--- config.mk ---
export PLATFORM = ihp-sg13g2
export DESIGN_NAME = uart_tx_arbiter_flat
export DESIGN_NICKNAME = d
export VERILOG_FILES = /design/src/rtl/uart_tx_arbiter_if.sv /design/src/rtl/uart_tx_arbiter.sv /design/src/flat_wrapper.sv
export SDC_FILE = /design/constraint.sdc
export NUM_CORES = 1
export LEC_CHECK = 0
export CORE_UTILIZATION = 40
export CTS_CLUSTER_DIAMETER = 50
export DETAILED_ROUTE_END_ITERATION = 12
export DONT_BUFFER_PORTS = 1
export PLACE_DENSITY_LB_ADDON = 0.25
export SKIP_CTS_REPAIR_TIMING = 1
export SLEW_MARGIN = 20
export SYNTH_ARGS = -nofsm -noshare
export SYNTH_HDL_FRONTEND = slang
export SYNTH_SLANG_ARGS = --single-unit
--- constraint.sdc ---
create_clock -name CLKIN -period 0.95 [get_ports CLKIN]
set_input_delay 0.0475 -clock CLKIN [delete_from_list [all_inputs] [get_ports CLKIN]]
set_output_delay 0.0475 -clock CLKIN [all_outputs]
set_load 0.05 [all_outputs]
--- src/rtl/uart_tx_arbiter_if.sv ---
// Handshake bundle between the byte producers, the arbiter and the uart_transmitter.
// The slave modport is the arbiter's view; the master modport is the surrounding system.
interface uart_tx_arbiter_if #(
  parameter int NUM_REQ = 4
);
  localparam int ID_W = $clog2(NUM_REQ);

  logic                   enable;
  logic [NUM_REQ-1:0]     req_valid;
  logic [8*NUM_REQ-1:0]   req_data;
  logic [NUM_REQ-1:0]     req_ready;
  logic [7:0]             tx_data;
  logic                   tx_valid;
  logic                   tx_ready;
  logic                   baud_en;
  logic [ID_W-1:0]        grant_id;
  logic                   busy;

  modport slave (
    input  enable, req_valid, req_data, tx_ready,
    output req_ready, tx_data, tx_valid, baud_en, grant_id, busy
  );

  modport master (
    output enable, req_valid, req_data, tx_ready,
    input  req_ready, tx_data, tx_valid, baud_en, grant_id, busy
  );
endinterface

--- src/rtl/uart_tx_arbiter.sv ---
// Round-robin arbiter that shares one uart_transmitter between NUM_REQ byte producers.
// It also generates the transmitter's baud clock_enable and keeps tx_data frozen for
// the whole frame, since the transmitter samples data bits while shifting, not at accept.
module uart_tx_arbiter #(
  parameter int NUM_REQ     = 4,
  parameter int CLK_DIV     = 16,
  parameter int FRAME_TICKS = 10
) (
  input  logic              CLKIN,
  input  logic              RESETN,
  uart_tx_arbiter_if.slave  bus
);

  localparam int ID_W   = $clog2(NUM_REQ);
  localparam int CNT_W  = $clog2(CLK_DIV);
  localparam int TICK_W = $clog2(FRAME_TICKS);

  localparam logic [1:0] IDLE = 2'd0;
  localparam logic [1:0] ARM  = 2'd1;
  localparam logic [1:0] HOLD = 2'd2;

  logic [1:0]        state;
  logic [CNT_W-1:0]  baud_cnt;
  logic              baud_tick;
  logic [TICK_W-1:0] tick_cnt;
  logic [ID_W-1:0]   rr_ptr;
  logic [ID_W-1:0]   winner;
  logic              found;
  logic              grant;
  logic [7:0]        data_q;
  logic              valid_q;
  logic [ID_W-1:0]   grant_q;

  // Index base+offset, wrapped modulo NUM_REQ (offset never exceeds NUM_REQ).
  function automatic logic [ID_W-1:0] wrap_idx(input logic [ID_W-1:0] base, input int offset);
    int sum;
    sum = int'(base) + offset;
    if (sum >= NUM_REQ) begin
      sum = sum - NUM_REQ;
    end
    return sum[ID_W-1:0];
  endfunction

  // Free-running baud divider, independent of arbitration state.
  always_ff @(posedge CLKIN or negedge RESETN) begin
    if (!RESETN) begin
      baud_cnt <= '0;
    end else if (baud_tick) begin
      baud_cnt <= '0;
    end else begin
      baud_cnt <= baud_cnt + 1'b1;
    end
  end

  assign baud_tick = (baud_cnt == CNT_W'(CLK_DIV - 1));

  // Round-robin search: first valid requester at or above rr_ptr, wrapping around.
  always_comb begin
    found  = 1'b0;
    winner = rr_ptr;
    for (int i = 0; i < NUM_REQ; i++) begin
      if (!found && bus.req_valid[wrap_idx(rr_ptr, i)]) begin
        found  = 1'b1;
        winner = wrap_idx(rr_ptr, i);
      end
    end
  end

  assign grant = (state == IDLE) && bus.enable && found;

  // One-hot acceptance pulse in the very cycle the grant is taken; silenced while in reset.
  always_comb begin
    bus.req_ready = '0;
    if (grant && RESETN) begin
      bus.req_ready[winner] = 1'b1;
    end
  end

  // Frame sequencer: grant in IDLE, offer the byte in ARM, hold it for the frame in HOLD.
  always_ff @(posedge CLKIN or negedge RESETN) begin
    if (!RESETN) begin
      state <= IDLE;
    end else begin
      case (state)
        IDLE: if (grant) state <= ARM;
        ARM:  if (bus.tx_ready) state <= HOLD;
        HOLD: if (baud_tick && (tick_cnt == TICK_W'(FRAME_TICKS - 1))) state <= IDLE;
        default: state <= IDLE;
      endcase
    end
  end

  // Latch the winning byte and owner, and advance priority past the winner.
  always_ff @(posedge CLKIN or negedge RESETN) begin
    if (!RESETN) begin
      data_q  <= '0;
      grant_q <= '0;
      rr_ptr  <= '0;
    end else if (grant) begin
      data_q  <= bus.req_data[8*int'(winner) +: 8];
      grant_q <= winner;
      rr_ptr  <= wrap_idx(winner, 1);
    end
  end

  // Valid is raised with the grant and dropped on the first cycle the transmitter is ready.
  always_ff @(posedge CLKIN or negedge RESETN) begin
    if (!RESETN) begin
      valid_q <= 1'b0;
    end else if (grant) begin
      valid_q <= 1'b1;
    end else if ((state == ARM) && bus.tx_ready) begin
      valid_q <= 1'b0;
    end
  end

  // Count baud ticks of the frame in flight; cleared when the transmitter accepts.
  always_ff @(posedge CLKIN or negedge RESETN) begin
    if (!RESETN) begin
      tick_cnt <= '0;
    end else if ((state == ARM) && bus.tx_ready) begin
      tick_cnt <= '0;
    end else if ((state == HOLD) && baud_tick && (tick_cnt != TICK_W'(FRAME_TICKS - 1))) begin
      tick_cnt <= tick_cnt + 1'b1;
    end
  end

  assign bus.tx_data  = data_q;
  assign bus.tx_valid = valid_q;
  assign bus.grant_id = grant_q;
  assign bus.baud_en  = baud_tick;
  assign bus.busy     = (state != IDLE);

endmodule

--- src/flat_wrapper.sv ---
// flat-port wrapper written by rule: the top's interface ports become plain ports
module uart_tx_arbiter_flat 
#(
  parameter int NUM_REQ     = 4,
  parameter int CLK_DIV     = 16,
  parameter int FRAME_TICKS = 10
)
  (CLKIN, RESETN, bus_enable, bus_req_valid, bus_req_data, bus_tx_ready, bus_req_ready, bus_tx_data, bus_tx_valid, bus_baud_en, bus_grant_id, bus_busy);
  uart_tx_arbiter_if #(.NUM_REQ(NUM_REQ)) bus_i ();
  input  logic CLKIN;
  input  logic RESETN;
  input wire logic [$bits(bus_i.enable)-1:0] bus_enable;
  input wire logic [$bits(bus_i.req_valid)-1:0] bus_req_valid;
  input wire logic [$bits(bus_i.req_data)-1:0] bus_req_data;
  input wire logic [$bits(bus_i.tx_ready)-1:0] bus_tx_ready;
  output wire logic [$bits(bus_i.req_ready)-1:0] bus_req_ready;
  output wire logic [$bits(bus_i.tx_data)-1:0] bus_tx_data;
  output wire logic [$bits(bus_i.tx_valid)-1:0] bus_tx_valid;
  output wire logic [$bits(bus_i.baud_en)-1:0] bus_baud_en;
  output wire logic [$bits(bus_i.grant_id)-1:0] bus_grant_id;
  output wire logic [$bits(bus_i.busy)-1:0] bus_busy;
  assign bus_i.enable = bus_enable;
  assign bus_i.req_valid = bus_req_valid;
  assign bus_i.req_data = bus_req_data;
  assign bus_i.tx_ready = bus_tx_ready;
  assign bus_req_ready = bus_i.req_ready;
  assign bus_tx_data = bus_i.tx_data;
  assign bus_tx_valid = bus_i.tx_valid;
  assign bus_baud_en = bus_i.baud_en;
  assign bus_grant_id = bus_i.grant_id;
  assign bus_busy = bus_i.busy;
  uart_tx_arbiter #(.NUM_REQ(NUM_REQ), .CLK_DIV(CLK_DIV), .FRAME_TICKS(FRAME_TICKS)) u_core (.CLKIN(CLKIN), .RESETN(RESETN), .bus(bus_i));
endmodule
--- ihp-sg13g2_excerpts/config.mk ---
# Some lines of ihp-sg13g2/config.mk
# A value set with ?= is a default, which the design's own settings replace.
export DONT_USE_CELLS += \
sg13g2_lgcp_1 \
sg13g2_sighold \
sg13g2_slgcp_1 \
sg13g2_dfrbp_2
export MIN_ROUTING_LAYER    ?= Metal2
export MAX_ROUTING_LAYER    ?= Metal5
--- ihp-sg13g2_excerpts/tech.lef ---
# Some lines of ihp-sg13g2/lef/sg13g2_tech.lef
LAYER Metal1
  TYPE ROUTING ;
  DIRECTION HORIZONTAL ;
  PITCH 0.42 ;
  WIDTH 0.16 ;
END Metal1
LAYER Metal2
  TYPE ROUTING ;
  DIRECTION VERTICAL ;
  PITCH 0.48 ;
  WIDTH 0.20 ;
END Metal2
LAYER Metal3
  TYPE ROUTING ;
  DIRECTION HORIZONTAL ;
  PITCH 0.42 ;
  WIDTH 0.20 ;
END Metal3
LAYER Metal4
  TYPE ROUTING ;
  DIRECTION VERTICAL ;
  PITCH 0.48 ;
  WIDTH 0.20 ;
END Metal4
LAYER Metal5
  TYPE ROUTING ;
  DIRECTION HORIZONTAL ;
  PITCH 0.42 ;
  WIDTH 0.20 ;
END Metal5
# Some lines of ihp-sg13g2/lef/sg13g2_stdcell.lef
SITE CoreSite
  CLASS CORE ;
  SIZE 0.48 BY 3.78 ;
END CoreSite
--- ihp-sg13g2_excerpts/setRC.tcl ---
# Some lines of ihp-sg13g2/setRC.tcl
# kohm/um and pF/um, for estimates until the routed wires are extracted.
set_layer_rc -layer Metal2 -resistance 2.53519E-03 -capacitance 1.69121E-04
set_layer_rc -layer Metal3 -resistance 1.54329E-03 -capacitance 1.82832E-04
set_layer_rc -layer Metal4 -resistance 6.31424E-04 -capacitance 1.66454E-04
set_layer_rc -layer Metal5 -resistance 6.84051E-04 -capacitance 8.57431E-05
set_wire_rc -signal -resistance 2.07259E-03 -capacitance 1.73072E-04
set_wire_rc -clock -resistance 2.48603E-03 -capacitance 1.44812E-04
--- ihp-sg13g2_excerpts/cells.lib ---
/* Parts of the Liberty data used for synthesis and timing (excerpt, values as in the source). It
   holds, for a selection of cell families, the type with the most total area after synthesis (run
   1). Some cells of the worst setup path after synthesis (run 1) are included. Some of that path's
   arcs have their delay table, with only the index points near the path's slews and loads.
   Everything else is left out. */
/* ihp-sg13g2/lib/sg13g2_stdcell_typ_1p20V_25C.lib */
library (sg13g2_stdcell_typ_1p20V_25C) {
  delay_model : table_lookup;
  capacitive_load_unit (1,pf);
  leakage_power_unit : "1pW";
  time_unit : "1ns";
  voltage_unit : "1V";
  nom_temperature : 25;
  nom_voltage : 1.2;
  operating_conditions (sg13g2_stdcell_typ_1p20V_25C) {
    process : 1;
    temperature : 25;
    voltage : 1.2;
  }
  lu_table_template (TIMING_DELAY_7x7ds1) {
    variable_1 : input_net_transition;
    variable_2 : total_output_net_capacitance;
  }
  cell (sg13g2_a221oi_1) {
    area : 14.5152;
    cell_leakage_power : 157.856;
    pin (Y) {
      direction : "output";
      function : "!((A1*A2)+(B1*B2)+C1)";
    }
    pin (A1) {
      direction : "input";
      capacitance : 0.00296655;
    }
    pin (A2) {
      direction : "input";
      capacitance : 0.00300247;
    }
    pin (B1) {
      direction : "input";
      capacitance : 0.00292453;
    }
    pin (B2) {
      direction : "input";
      capacitance : 0.00302059;
    }
    pin (C1) {
      direction : "input";
      capacitance : 0.0028559;
    }
  }
  cell (sg13g2_buf_2) {
    area : 9.072;
    pin (X) {
      direction : "output";
      function : "A";
      timing () {
        related_pin : "A";
        timing_sense : positive_unate;
        timing_type : combinational;
        cell_rise (TIMING_DELAY_7x7ds1) {
          index_1 ("0.0966, 0.174");
          index_2 ("0.001, 0.0468");
          values ( \
            "0.0935084, 0.164723", \
            "0.117733, 0.190429" \
          );
        }
      }
    }
    pin (A) {
      direction : "input";
      capacitance : 0.00261926;
    }
  }
  cell (sg13g2_dfrbpq_1) {
    area : 48.9888;
    cell_leakage_power : 510.516;
    pin (Q) {
      direction : "output";
      function : "IQ";
      timing () {
        related_pin : "CLK";
        timing_sense : non_unate;
        timing_type : rising_edge;
        cell_fall (TIMING_DELAY_7x7ds1) {
          index_1 ("0.0186, 0.0966, 0.174");
          index_2 ("0.001, 0.0234");
          values ( \
            "0.154285, 0.209118", \
            "0.191894, 0.246853", \
            "0.217177, 0.272107" \
          );
        }
      }
    }
    pin (CLK) {
      direction : "input";
      capacitance : 0.00276968;
    }
    pin (D) {
      direction : "input";
      capacitance : 0.00141962;
    }
    pin (RESET_B) {
      direction : "input";
      capacitance : 0.00508666;
    }
    ff (IQ,IQN) {
      clear : "RESET_B'";
      clocked_on : "CLK";
      next_state : "D";
    }
  }
  cell (sg13g2_nand2_1) {
    area : 7.2576;
    pin (Y) {
      direction : "output";
      function : "!(A*B)";
      timing () {
        related_pin : "B";
        timing_sense : negative_unate;
        timing_type : combinational;
        cell_fall (TIMING_DELAY_7x7ds1) {
          index_1 ("0.0186, 0.0966");
          index_2 ("0.001, 0.0234");
          values ( \
            "0.0350609, 0.128175", \
            "0.0596944, 0.16506" \
          );
        }
      }
    }
    pin (A) {
      direction : "input";
      capacitance : 0.00288593;
    }
    pin (B) {
      direction : "input";
      capacitance : 0.00297812;
    }
  }
  cell (sg13g2_nor2_1) {
    area : 7.2576;
    cell_leakage_power : 82.9235;
    pin (Y) {
      direction : "output";
      function : "!(A+B)";
    }
    pin (A) {
      direction : "input";
      capacitance : 0.00304068;
    }
    pin (B) {
      direction : "input";
      capacitance : 0.00291906;
    }
  }
  cell (sg13g2_nor3_1) {
    area : 9.072;
    pin (Y) {
      direction : "output";
      function : "!(A+B+C)";
      timing () {
        related_pin : "B";
        timing_sense : negative_unate;
        timing_type : combinational;
        cell_rise (TIMING_DELAY_7x7ds1) {
          index_1 ("0.174, 0.3294");
          index_2 ("0.001, 0.0234, 0.039");
          values ( \
            "0.112423, 0.325133, 0.462346", \
            "0.133441, 0.375226, 0.51581" \
          );
        }
      }
    }
    pin (A) {
      direction : "input";
      capacitance : 0.00301098;
    }
    pin (B) {
      direction : "input";
      capacitance : 0.00302226;
    }
    pin (C) {
      direction : "input";
      capacitance : 0.00289876;
    }
  }
  cell (sg13g2_or2_1) {
    area : 9.072;
    pin (X) {
      direction : "output";
      function : "(A+B)";
      timing () {
        related_pin : "A";
        timing_sense : positive_unate;
        timing_type : combinational;
        cell_fall (TIMING_DELAY_7x7ds1) {
          index_1 ("0.0186, 0.0966");
          index_2 ("0.0234, 0.039, 0.0648");
          values ( \
            "0.157376, 0.193404, 0.251186", \
            "0.187558, 0.223618, 0.281505" \
          );
        }
      }
    }
    pin (A) {
      direction : "input";
      capacitance : 0.00246875;
    }
    pin (B) {
      direction : "input";
      capacitance : 0.00229712;
    }
  }
}
-- The excerpt's cells in the synthesized netlist (run 1)
- cells by type (cell ; count ; area of all instances (sq um)):
    dfrbpq_1 ; 23 ; 1126.7
    a221oi_1 ; 11 ; 159.7
    nor2_1 ; 18 ; 130.6
    nand2_1 ; 9 ; 65.3
    nor3_1 ; 7 ; 63.5
    or2_1 ; 4 ; 36.3
    buf_2 ; 1 ; 9.1
    types not in the excerpt (25) ; 104 ; 1153.7
    all cells ; 177 ; 2745.0

-- Worst setup path after synthesis (run 1), arc by arc
Ideal clock, no wire load.
- path type: reg2out
- launch clock arrival: 0.0000 ns
- arcs (cell ; timing arc ; edges ; input transition (ns) ; load capacitance (pF) ; cell delay (ns) ; arrival at the output (ns)):
    dfrbpq_1 ; CLK->Q ; rise->fall ; 0.0000 ; 0.0069 ; 0.1598 ; 0.1598
    or2_1 ; A->X ; fall->fall ; 0.0315 ; 0.0555 ; 0.2354 ; 0.3952
    nor3_1 ; B->Y ; fall->rise ; 0.1807 ; 0.0057 ; 0.1578 ; 0.5530
    buf_2 ; A->X ; rise->rise ; 0.1259 ; 0.0301 ; 0.1483 ; 0.7014
    nand2_1 ; B->Y ; rise->fall ; 0.0741 ; 0.0113 ; 0.0993 ; 0.8007
    nor3_1 ; C->Y ; fall->rise ; 0.0792 ; 0.0500 ; 0.5122 ; 1.3128
- data arrival time: 1.3128 ns
- required time: 0.9025 ns
- slack: -0.4103 ns

==> flow_summary.rst, run 1 <==
.. list-table::
   :header-rows: 1

   * - Metric
     - Value
   * - Synthesis-to-finish area growth
     - 29.3%
   * - Most frequent cells in the layout
     - sg13g2_buf_1, sg13g2_dfrbpq_1, sg13g2_nor2_1
   * - Die footprint
     - 0.0139 mm²
   * - Hold path startpoint
     - bus_req_data[3]
   * - I/O pin count
     - 57
   * - Clock input transition at the sequential cells of the worst setup and hold paths
     - 0.05 ns
   * - Share of the synthesized area in the top cell type
     - 0.410
   * - Proportion of layout cells with a drive suffix above 1
     - 0.251
   * - Clock tree from TritonCTS
     - done
   * - Final-stage net count
     - 286
   * - Max-cap violations
     - 0
   * - Placed Instances
     - 221
   * - RSZ-0062 raised after global routing
     - true
   * - Synth Area per Inst
     - 15.5 µm²
   * - Maximum number of buffers from clock root to sink
     - 2
   * - Overflow left after global routing
     - 0
   * - Horizontal die dimension
     - 118 µm
   * - Number of synthesized register bits
     - 23
   * - Count of buffers inserted at the top-level ports
     - 0
   * - Setup Slack @ Placement
     - -0.177 ns
   * - # H-tree levels
     - 2
   * - Clock root buffer
     - sg13g2_buf_4
   * - Failing checks
     - max-fanout violations, negative setup slack
   * - Clock buffer count from CTS
     - 5
   * - Switching power share of the total
     - 0.360
   * - Count of fill cells added during filler insertion
     - 383
   * - Area contributors post-synth
     - sg13g2_dfrbpq_1, sg13g2_a221oi_1, sg13g2_a21oi_1
   * - Max transition margin
     - 0.739
   * - Cell taking the most area after synthesis
     - sg13g2_dfrbpq_1
   * - Power density over the cells
     - 1260 mW/mm²
   * - Critical path launch point type
     - flop
   * - Synth Cell Area
     - 0.00275 mm²
   * - Worst setup margin
     - -0.257 ns
   * - DRC viols
     - 0
   * - Vias per std cell
     - 6.19
   * - Vias in the first global route
     - 1,542
   * - Placer's final routability congestion estimate
     - 0.580
   * - Initial antenna violation count
     - 0
   * - Switching power
     - 1.62 mW
   * - Initial cell density of the core
     - 0.419
   * - Metal2 wire length
     - 3.51 mm
   * - Average wire per standard cell
     - 27.3 µm
   * - Number of iterations in the first detailed-routing pass
     - 4
   * - Tapcells inserted
     - 0
   * - Max-slew violations
     - 0
   * - Part of the power in registers
     - 0.418
   * - Setup tns final
     - -2.75 ns
   * - Leakage power total
     - 209 nW
   * - Post-detailed-route count of antenna-violating nets
     - 0
   * - Worst-Margin Slew
     - 0.655 ns
   * - Total via count in the routed design
     - 1,530
   * - Critical path data required time
     - 0.90 ns
   * - Category of the critical setup timing path
     - reg2out
   * - Worst-skew pair later-pin latency
     - 0.19 ns
   * - Standard cell core area
     - 0.00655 mm²
   * - Estimated wirelength of the detail-placed design
     - 5.25 mm
   * - CTS Sinks
     - 23
   * - Total wirelength of the detailed-routed design
     - 6.75 mm
   * - Wire length of the first global-routing pass
     - 10.1 mm
   * - Internal power of the cells
     - 2.87 mW
   * - Crit Reg-Reg Startpoint
     - u_core.rr_ptr[0]$_DFFE_PN0P_
   * - Signal arrival time at the worst endpoint
     - 1.16 ns
   * - Number of non-filler instances in the completed layout
     - 247
   * - Register area share after synthesis
     - 0.410
   * - Peak supply drop
     - 9.58 mV
   * - Worst min path class
     - in2reg
   * - Worst clock skew on the final layout
     - 0.00273 ns
   * - Metal4 WL
     - 197 µm
   * - Total Routing Usage GR
     - 0.0653
   * - Die height
     - 118 µm
   * - Number of DRC markers after the initial detailed-route iteration
     - 74
   * - Largest fanout on the critical path
     - 6
   * - Unique masters post-synth
     - 32
   * - Comb pwr share
     - 0.486
   * - Final worst path period need
     - 1.21 ns
   * - Pins over their fanout limit
     - 1
   * - Setup-violating endpoint count in the final report
     - 39
   * - Proportion of power drawn by the clock network
     - 0.097
   * - Number of instances in the synthesized netlist
     - 177
   * - Metal3 wire len
     - 3.05 mm
   * - Floorplan row count
     - 21
   * - Pin count of the biggest net entering global routing
     - 25
   * - Most frequent standard cell in the layout excluding fill and tap cells
     - sg13g2_buf_1
   * - Outcome
     - complete, but fails checks
   * - Ys Warns
     - 1
   * - Hold Vio Cnt, Final
     - 0
   * - Post-synthesis net count
     - 217
   * - Worst Setup End Kind
     - output port
   * - Crit path from
     - u_core.rr_ptr[0]$_DFFE_PN0P_
   * - Number of diodes added for antenna fixing
     - 0
   * - Fmax
     - 828 MHz
   * - Final Cycle Share
     - 1.27
-- critical path, stage by stage (launching register included) --
cell and delay, ns:
sg13g2_dfrbpq_2 0.22, sg13g2_or2_1 0.09, sg13g2_a21o_1 0.14, sg13g2_nand3_1 0.15, sg13g2_buf_8 0.12, sg13g2_nor3_2 0.11, sg13g2_buf_8 0.12
-- final cells by class --
| cell class | instances | area (µm²) | share of cell area |
|---|---|---|---|
| clock buffers | 7 | 87.1 | 0.0245 |
| clock inverters | 1 | 5.44 | 0.00153 |
| inverters | 10 | 54.4 | 0.0153 |
| multi-input cells | 135 | 1470 | 0.414 |
| flip-flops and latches | 23 | 1130 | 0.320 |
| repair buffers | 71 | 798 | 0.225 |
-- state kept, by name (all words and copies together) (netlist names) --
| register | count |
|---|---|
| u_core.baud_cnt | 4 |
| u_core.bus.grant_id | 2 |
| u_core.bus.tx_data | 8 |
| u_core.bus.tx_valid | 1 |
| u_core.rr_ptr | 2 |
| u_core.state | 2 |
| u_core.tick_cnt | 4 |
-- metrics by stage --
stage,cell area [µm²],utilization,power (mW),hold slack [ns]
after floorplan,2830,-,3.33,0.129
after global placement,3180,0.485,3.77,0.131
after detailed placement,3180,0.485,3.83,0.134
after CTS,3270,0.499,4.27,-0.0672
after global routing,3550,0.542,4.73,0.00321
final,3550,0.542,4.49,0.00331
-- power by group through the flow --
stage	Sequential [mW]	Combinational (mW)	Clock, mW
CTS	1.88	1.95	0.442
finish	1.87	2.18	0.435
detailed placement	1.89	1.94	0
floorplan	2.22	1.11	0
global placement	1.88	1.89	0
global route	1.90	2.35	0.482
-- worst paths after layout --
check / end / slack [ns] / cells past startpoint
max in group asynchronous: u_core.state[1]$_DFFE_PN0P_ / 0 / 1
min in group asynchronous: u_core.rr_ptr[1]$_DFFE_PN0P_ / 0.92 / 1
hold reg to reg: u_core.bus.grant_id[0]$_DFFE_PN0P_ / 0.31 / 2
setup / recovery: bus_req_ready[1] / -0.26 / 6
hold / removal: u_core.bus.tx_data[3]$_DFFE_PN0P_ / 0.003 / 2
setup reg to reg: u_core.bus.tx_data[2]$_DFFE_PN0P_ / -0.22 / 7
-- layer usage --
layer | global-route usage | part of all wire
Metal5 | 0 | 0
Metal4 | 0.00171 | 0.029
Metal3 | 0.104 | 0.45
Metal2 | 0.163 | 0.52
-- synthesized netlist by cell type (all sizes together) --
master	instances
nand4	1
nor2	19
nand2b	4
nor3	7
and4	2
buf	9
nor2b	6
nand2	9
inv	10
and2	11
dfrbpq	23
nand3b	1
a22oi	6
a21o	7
a221oi	11
a21oi	21
nor4	2
or2	5
and3	1
nand3	5
xor2	3
or3	2
xnor2	3
o21ai	9
-- cell families after synthesis --
kind of cell,Yosys count,share of synthesized area
flops,23,0.410
simple gates,75,0.246
compound gates,54,0.225
buf+inv,19,0.0866
xor+xnor,6,0.0317
(Power assumes the default switching activity.)
==> run 2: changes to the inputs <==
==> constraint.sdc (replaced) <==
create_clock -name CLKIN -period 0.95 [get_ports CLKIN]
set_input_delay 0.0475 -clock CLKIN [delete_from_list [all_inputs] [get_ports CLKIN]]
set_output_delay 0.0475 -clock CLKIN [all_outputs]
set_load 0.005 [all_outputs]
==> run 2 against run 1 <==
The flow still finishes with violations (max-fanout violations, negative setup slack). Global-route usage about the same. Non-clock buffer count shrank 12. Total power decreased by 10%. Register-to-register slack improved by 0.06 ns. Hold slack got worse by 0.0030 ns. Critical endpoint is now bus_req_ready[0]. Largest cell class unchanged.
==> flow_summary.rst, run 2 (same netlist as run 1, synthesis figures left out) <==
.. list-table::
   :header-rows: 1

   * - Metric
     - Value
   * - Power density over the cells
     - 1180 mW/mm² (-6.6%)
   * - Crit path from
     - u_core.rr_ptr[1]$_DFFE_PN0P_
   * - Final Hold Slack
     - 0.000268 ns (-0.00304 ns)
   * - Critical path launch point type
     - flop
   * - Wire length of the first global-routing pass
     - 10.0 mm (-1.4%)
   * - RSZ-0062 raised after global routing
     - true
   * - Category of the critical setup timing path
     - reg2out
   * - Metal4 WL
     - 308 µm (+56%)
   * - Standard cell core area
     - 0.00655 mm² (unchanged)
   * - Average wire per standard cell
     - 30.4 µm (+11%)
   * - Post-detailed-route count of antenna-violating nets
     - 0 (unchanged)
   * - Maximum number of buffers from clock root to sink
     - 2 (unchanged)
   * - Leakage power total
     - 217 nW (+3.5%)
   * - Fin area
     - 0.00340 mm² (-4.1%)
   * - Final worst path period need
     - 1.13 ns (-0.0815 ns)
   * - Final core utilization
     - 0.519 (-0.0224)
   * - Cells along the critical path
     - or3_1, and4_2, or2_1, buf_8, buf_8, nor3_2
   * - # H-tree levels
     - 2 (unchanged)
   * - Number of diodes added for antenna fixing
     - 0 (unchanged)
   * - Peak supply drop
     - 7.01 mV (-27%)
   * - I/O pin count
     - 57 (unchanged)
   * - Worst-skew pair later-pin latency
     - 0.20 ns (about the same)
   * - Count of buffers inserted at the top-level ports
     - 0 (unchanged)
   * - Critical-path cell with the highest stage delay
     - sg13g2_dfrbpq_2
   * - Placer's final routability congestion estimate
     - 0.567 (-2.3%)
   * - Hold path startpoint
     - bus_req_data[2]
   * - Clock input transition at the sequential cells of the worst setup and hold paths
     - 0.05 ns (about the same)
   * - Die height
     - 118 µm (unchanged)
   * - Overflow left after global routing
     - 0 (unchanged)
   * - Horizontal die dimension
     - 118 µm (unchanged)
   * - Total Routing Usage GR
     - 0.0653 (+0.0000737)
   * - Max transition margin
     - 0.736 (-0.00237)
   * - Max-slew violations
     - 0 (unchanged)
   * - Largest register FFs
     - 8 (unchanged)
   * - CP max stage delay
     - 0.21 ns (about the same)
   * - Number of DRC markers after the initial detailed-route iteration
     - 75 (+1.4%)
   * - Max-cap violations
     - 0 (unchanged)
   * - Worst clock skew on the final layout
     - 0.00908 ns (+0.00634 ns)
   * - Floorplan row count
     - 21 (unchanged)
   * - Failing checks
     - max-fanout violations, negative setup slack
   * - Crit Reg-Reg Startpoint
     - u_core.rr_ptr[1]$_DFFE_PN0P_
   * - Area of placed instances
     - 0.00291 mm² (-8.3%)
   * - Vias per std cell
     - 6.77 (+9.3%)
   * - Estimated wirelength of the detail-placed design
     - 5.42 mm (+3.3%)
   * - Setup tns final
     - -1.98 ns (+0.774 ns)
   * - Most frequent standard cell in the layout excluding fill and tap cells
     - sg13g2_buf_1
   * - Critical path's most frequent cell
     - sg13g2_buf_8
   * - Worst setup margin
     - -0.176 ns (+0.0815 ns)
   * - Number of iterations in the first detailed-routing pass
     - 4 (unchanged)
   * - DRC viols
     - 0 (unchanged)
   * - Tapcells inserted
     - 0 (unchanged)
   * - Clock tree from TritonCTS
     - done
   * - Pins over their fanout limit
     - 1 (unchanged)
   * - Most frequent cells in the layout
     - sg13g2_buf_1, sg13g2_dfrbpq_1, sg13g2_nor2_1
   * - Signal arrival time at the worst endpoint
     - 1.08 ns (-0.08 ns)
   * - Hold Vio Cnt, Final
     - 0 (unchanged)
   * - Worst Setup End Kind
     - output port
   * - CTS Sinks
     - 23 (unchanged)
   * - Total via count in the routed design
     - 1,591 (+4.0%)
   * - Clock root buffer
     - sg13g2_buf_4
   * - Critical path data required time
     - 0.90 ns (about the same)
   * - Worst min path class
     - in2reg
   * - Total wirelength of the detailed-routed design
     - 7.14 mm (+5.8%)
   * - Initial antenna violation count
     - 0 (unchanged)
   * - Final-stage net count
     - 274 (-4.2%)
   * - Proportion of layout cells with a drive suffix above 1
     - 0.209 (-0.0425)
   * - Worst-Margin Slew
     - 0.661 ns (+0.00595 ns)
   * - Synthesis-to-finish area growth
     - 23.9%
   * - Vias in the first global route
     - 1,436 (-6.9%)
   * - Die footprint
     - 0.0139 mm² (unchanged)
   * - Initial cell density of the core
     - 0.419 (unchanged)
   * - Clock buffer count from CTS
     - 5 (unchanged)
   * - Outcome
     - complete, but fails checks
   * - Setup-violating endpoint count in the final report
     - 33 (-15%)
   * - Final Cycle Share
     - 1.19 (-0.0858)
   * - Fmax
     - 888 MHz (+7.2%)
   * - Metal2 wire length
     - 3.91 mm (+12%)
   * - Largest fanout on the critical path
     - 8 (+2)
   * - Metal3 wire len
     - 2.92 mm (-4.1%)
   * - Pin count of the biggest net entering global routing
     - 25 (unchanged)
-- run 2: cell types whose count changed in the layout (fill, tap and decap cells not counted), sizes merged --
cell         change
dlygate4sd3      +1
buf             -13
-- run 2: power breakdown --
group          switching, mW  internal [mW]  total [mW]
registers              0.177           1.74        1.92
logic                  0.801          0.848        1.65
clock network          0.233          0.221       0.454
total                   1.21           2.81        4.02
-- run 2: worst paths after layout --
kind	endpoint	slack, ns	cells after the start
setup reg to reg	u_core.bus.tx_data[3]$_DFFE_PN0P_	-0.16	7
setup / recovery	bus_req_ready[0]	-0.18	6
max in group asynchronous	u_core.bus.tx_valid$_DFFE_PN0P_	-0.01	1
hold reg to reg	u_core.baud_cnt[3]$_DFF_PN0_	0.28	1
min in group asynchronous	u_core.bus.tx_data[2]$_DFFE_PN0P_	0.92	1
hold / removal	u_core.bus.tx_data[2]$_DFFE_PN0P_	0.0003	2
-- run 2: final cells by class --
cell class | count | area, µm²
clock buffers | 7 | 87.1
clock inverters | 1 | 5.44
fillers | 386 | 3150
inverters | 10 | 54.4
multi-input cells | 135 | 1450
flip-flops and latches | 23 | 1130
repair buffers | 59 | 671
-- run 2: worst max-delay path, delay by kind of cell (launching register included) --
kind                   cells  cell delay (ns)
AND/OR/NAND/NOR            4             0.49
flip-flops                 1             0.21
buffers and inverters      2             0.19
-- run 2: per-layer routing --
layer,global-route usage,up-vias,share of wire
Metal1,-,762,-
Metal2,0.171,749,0.55
Metal3,0.0969,80,0.41
Metal4,0.00308,0,0.043
Metal5,0,-,0
-- run 2: stage by stage --
| stage | total power [mW] | worst slack [ns] | instances |
|---|---|---|---|
| after floorplan | 2.85 | -0.0495 | 177 |
| after global placement | 3.14 | -0.0738 | 209 |
| after detailed placement | 3.22 | -0.124 | 209 |
| after CTS | 3.67 | -0.290 | 217 |
| after global routing | 4.26 | -0.232 | 235 |
| final | 4.02 | -0.176 | 235 |
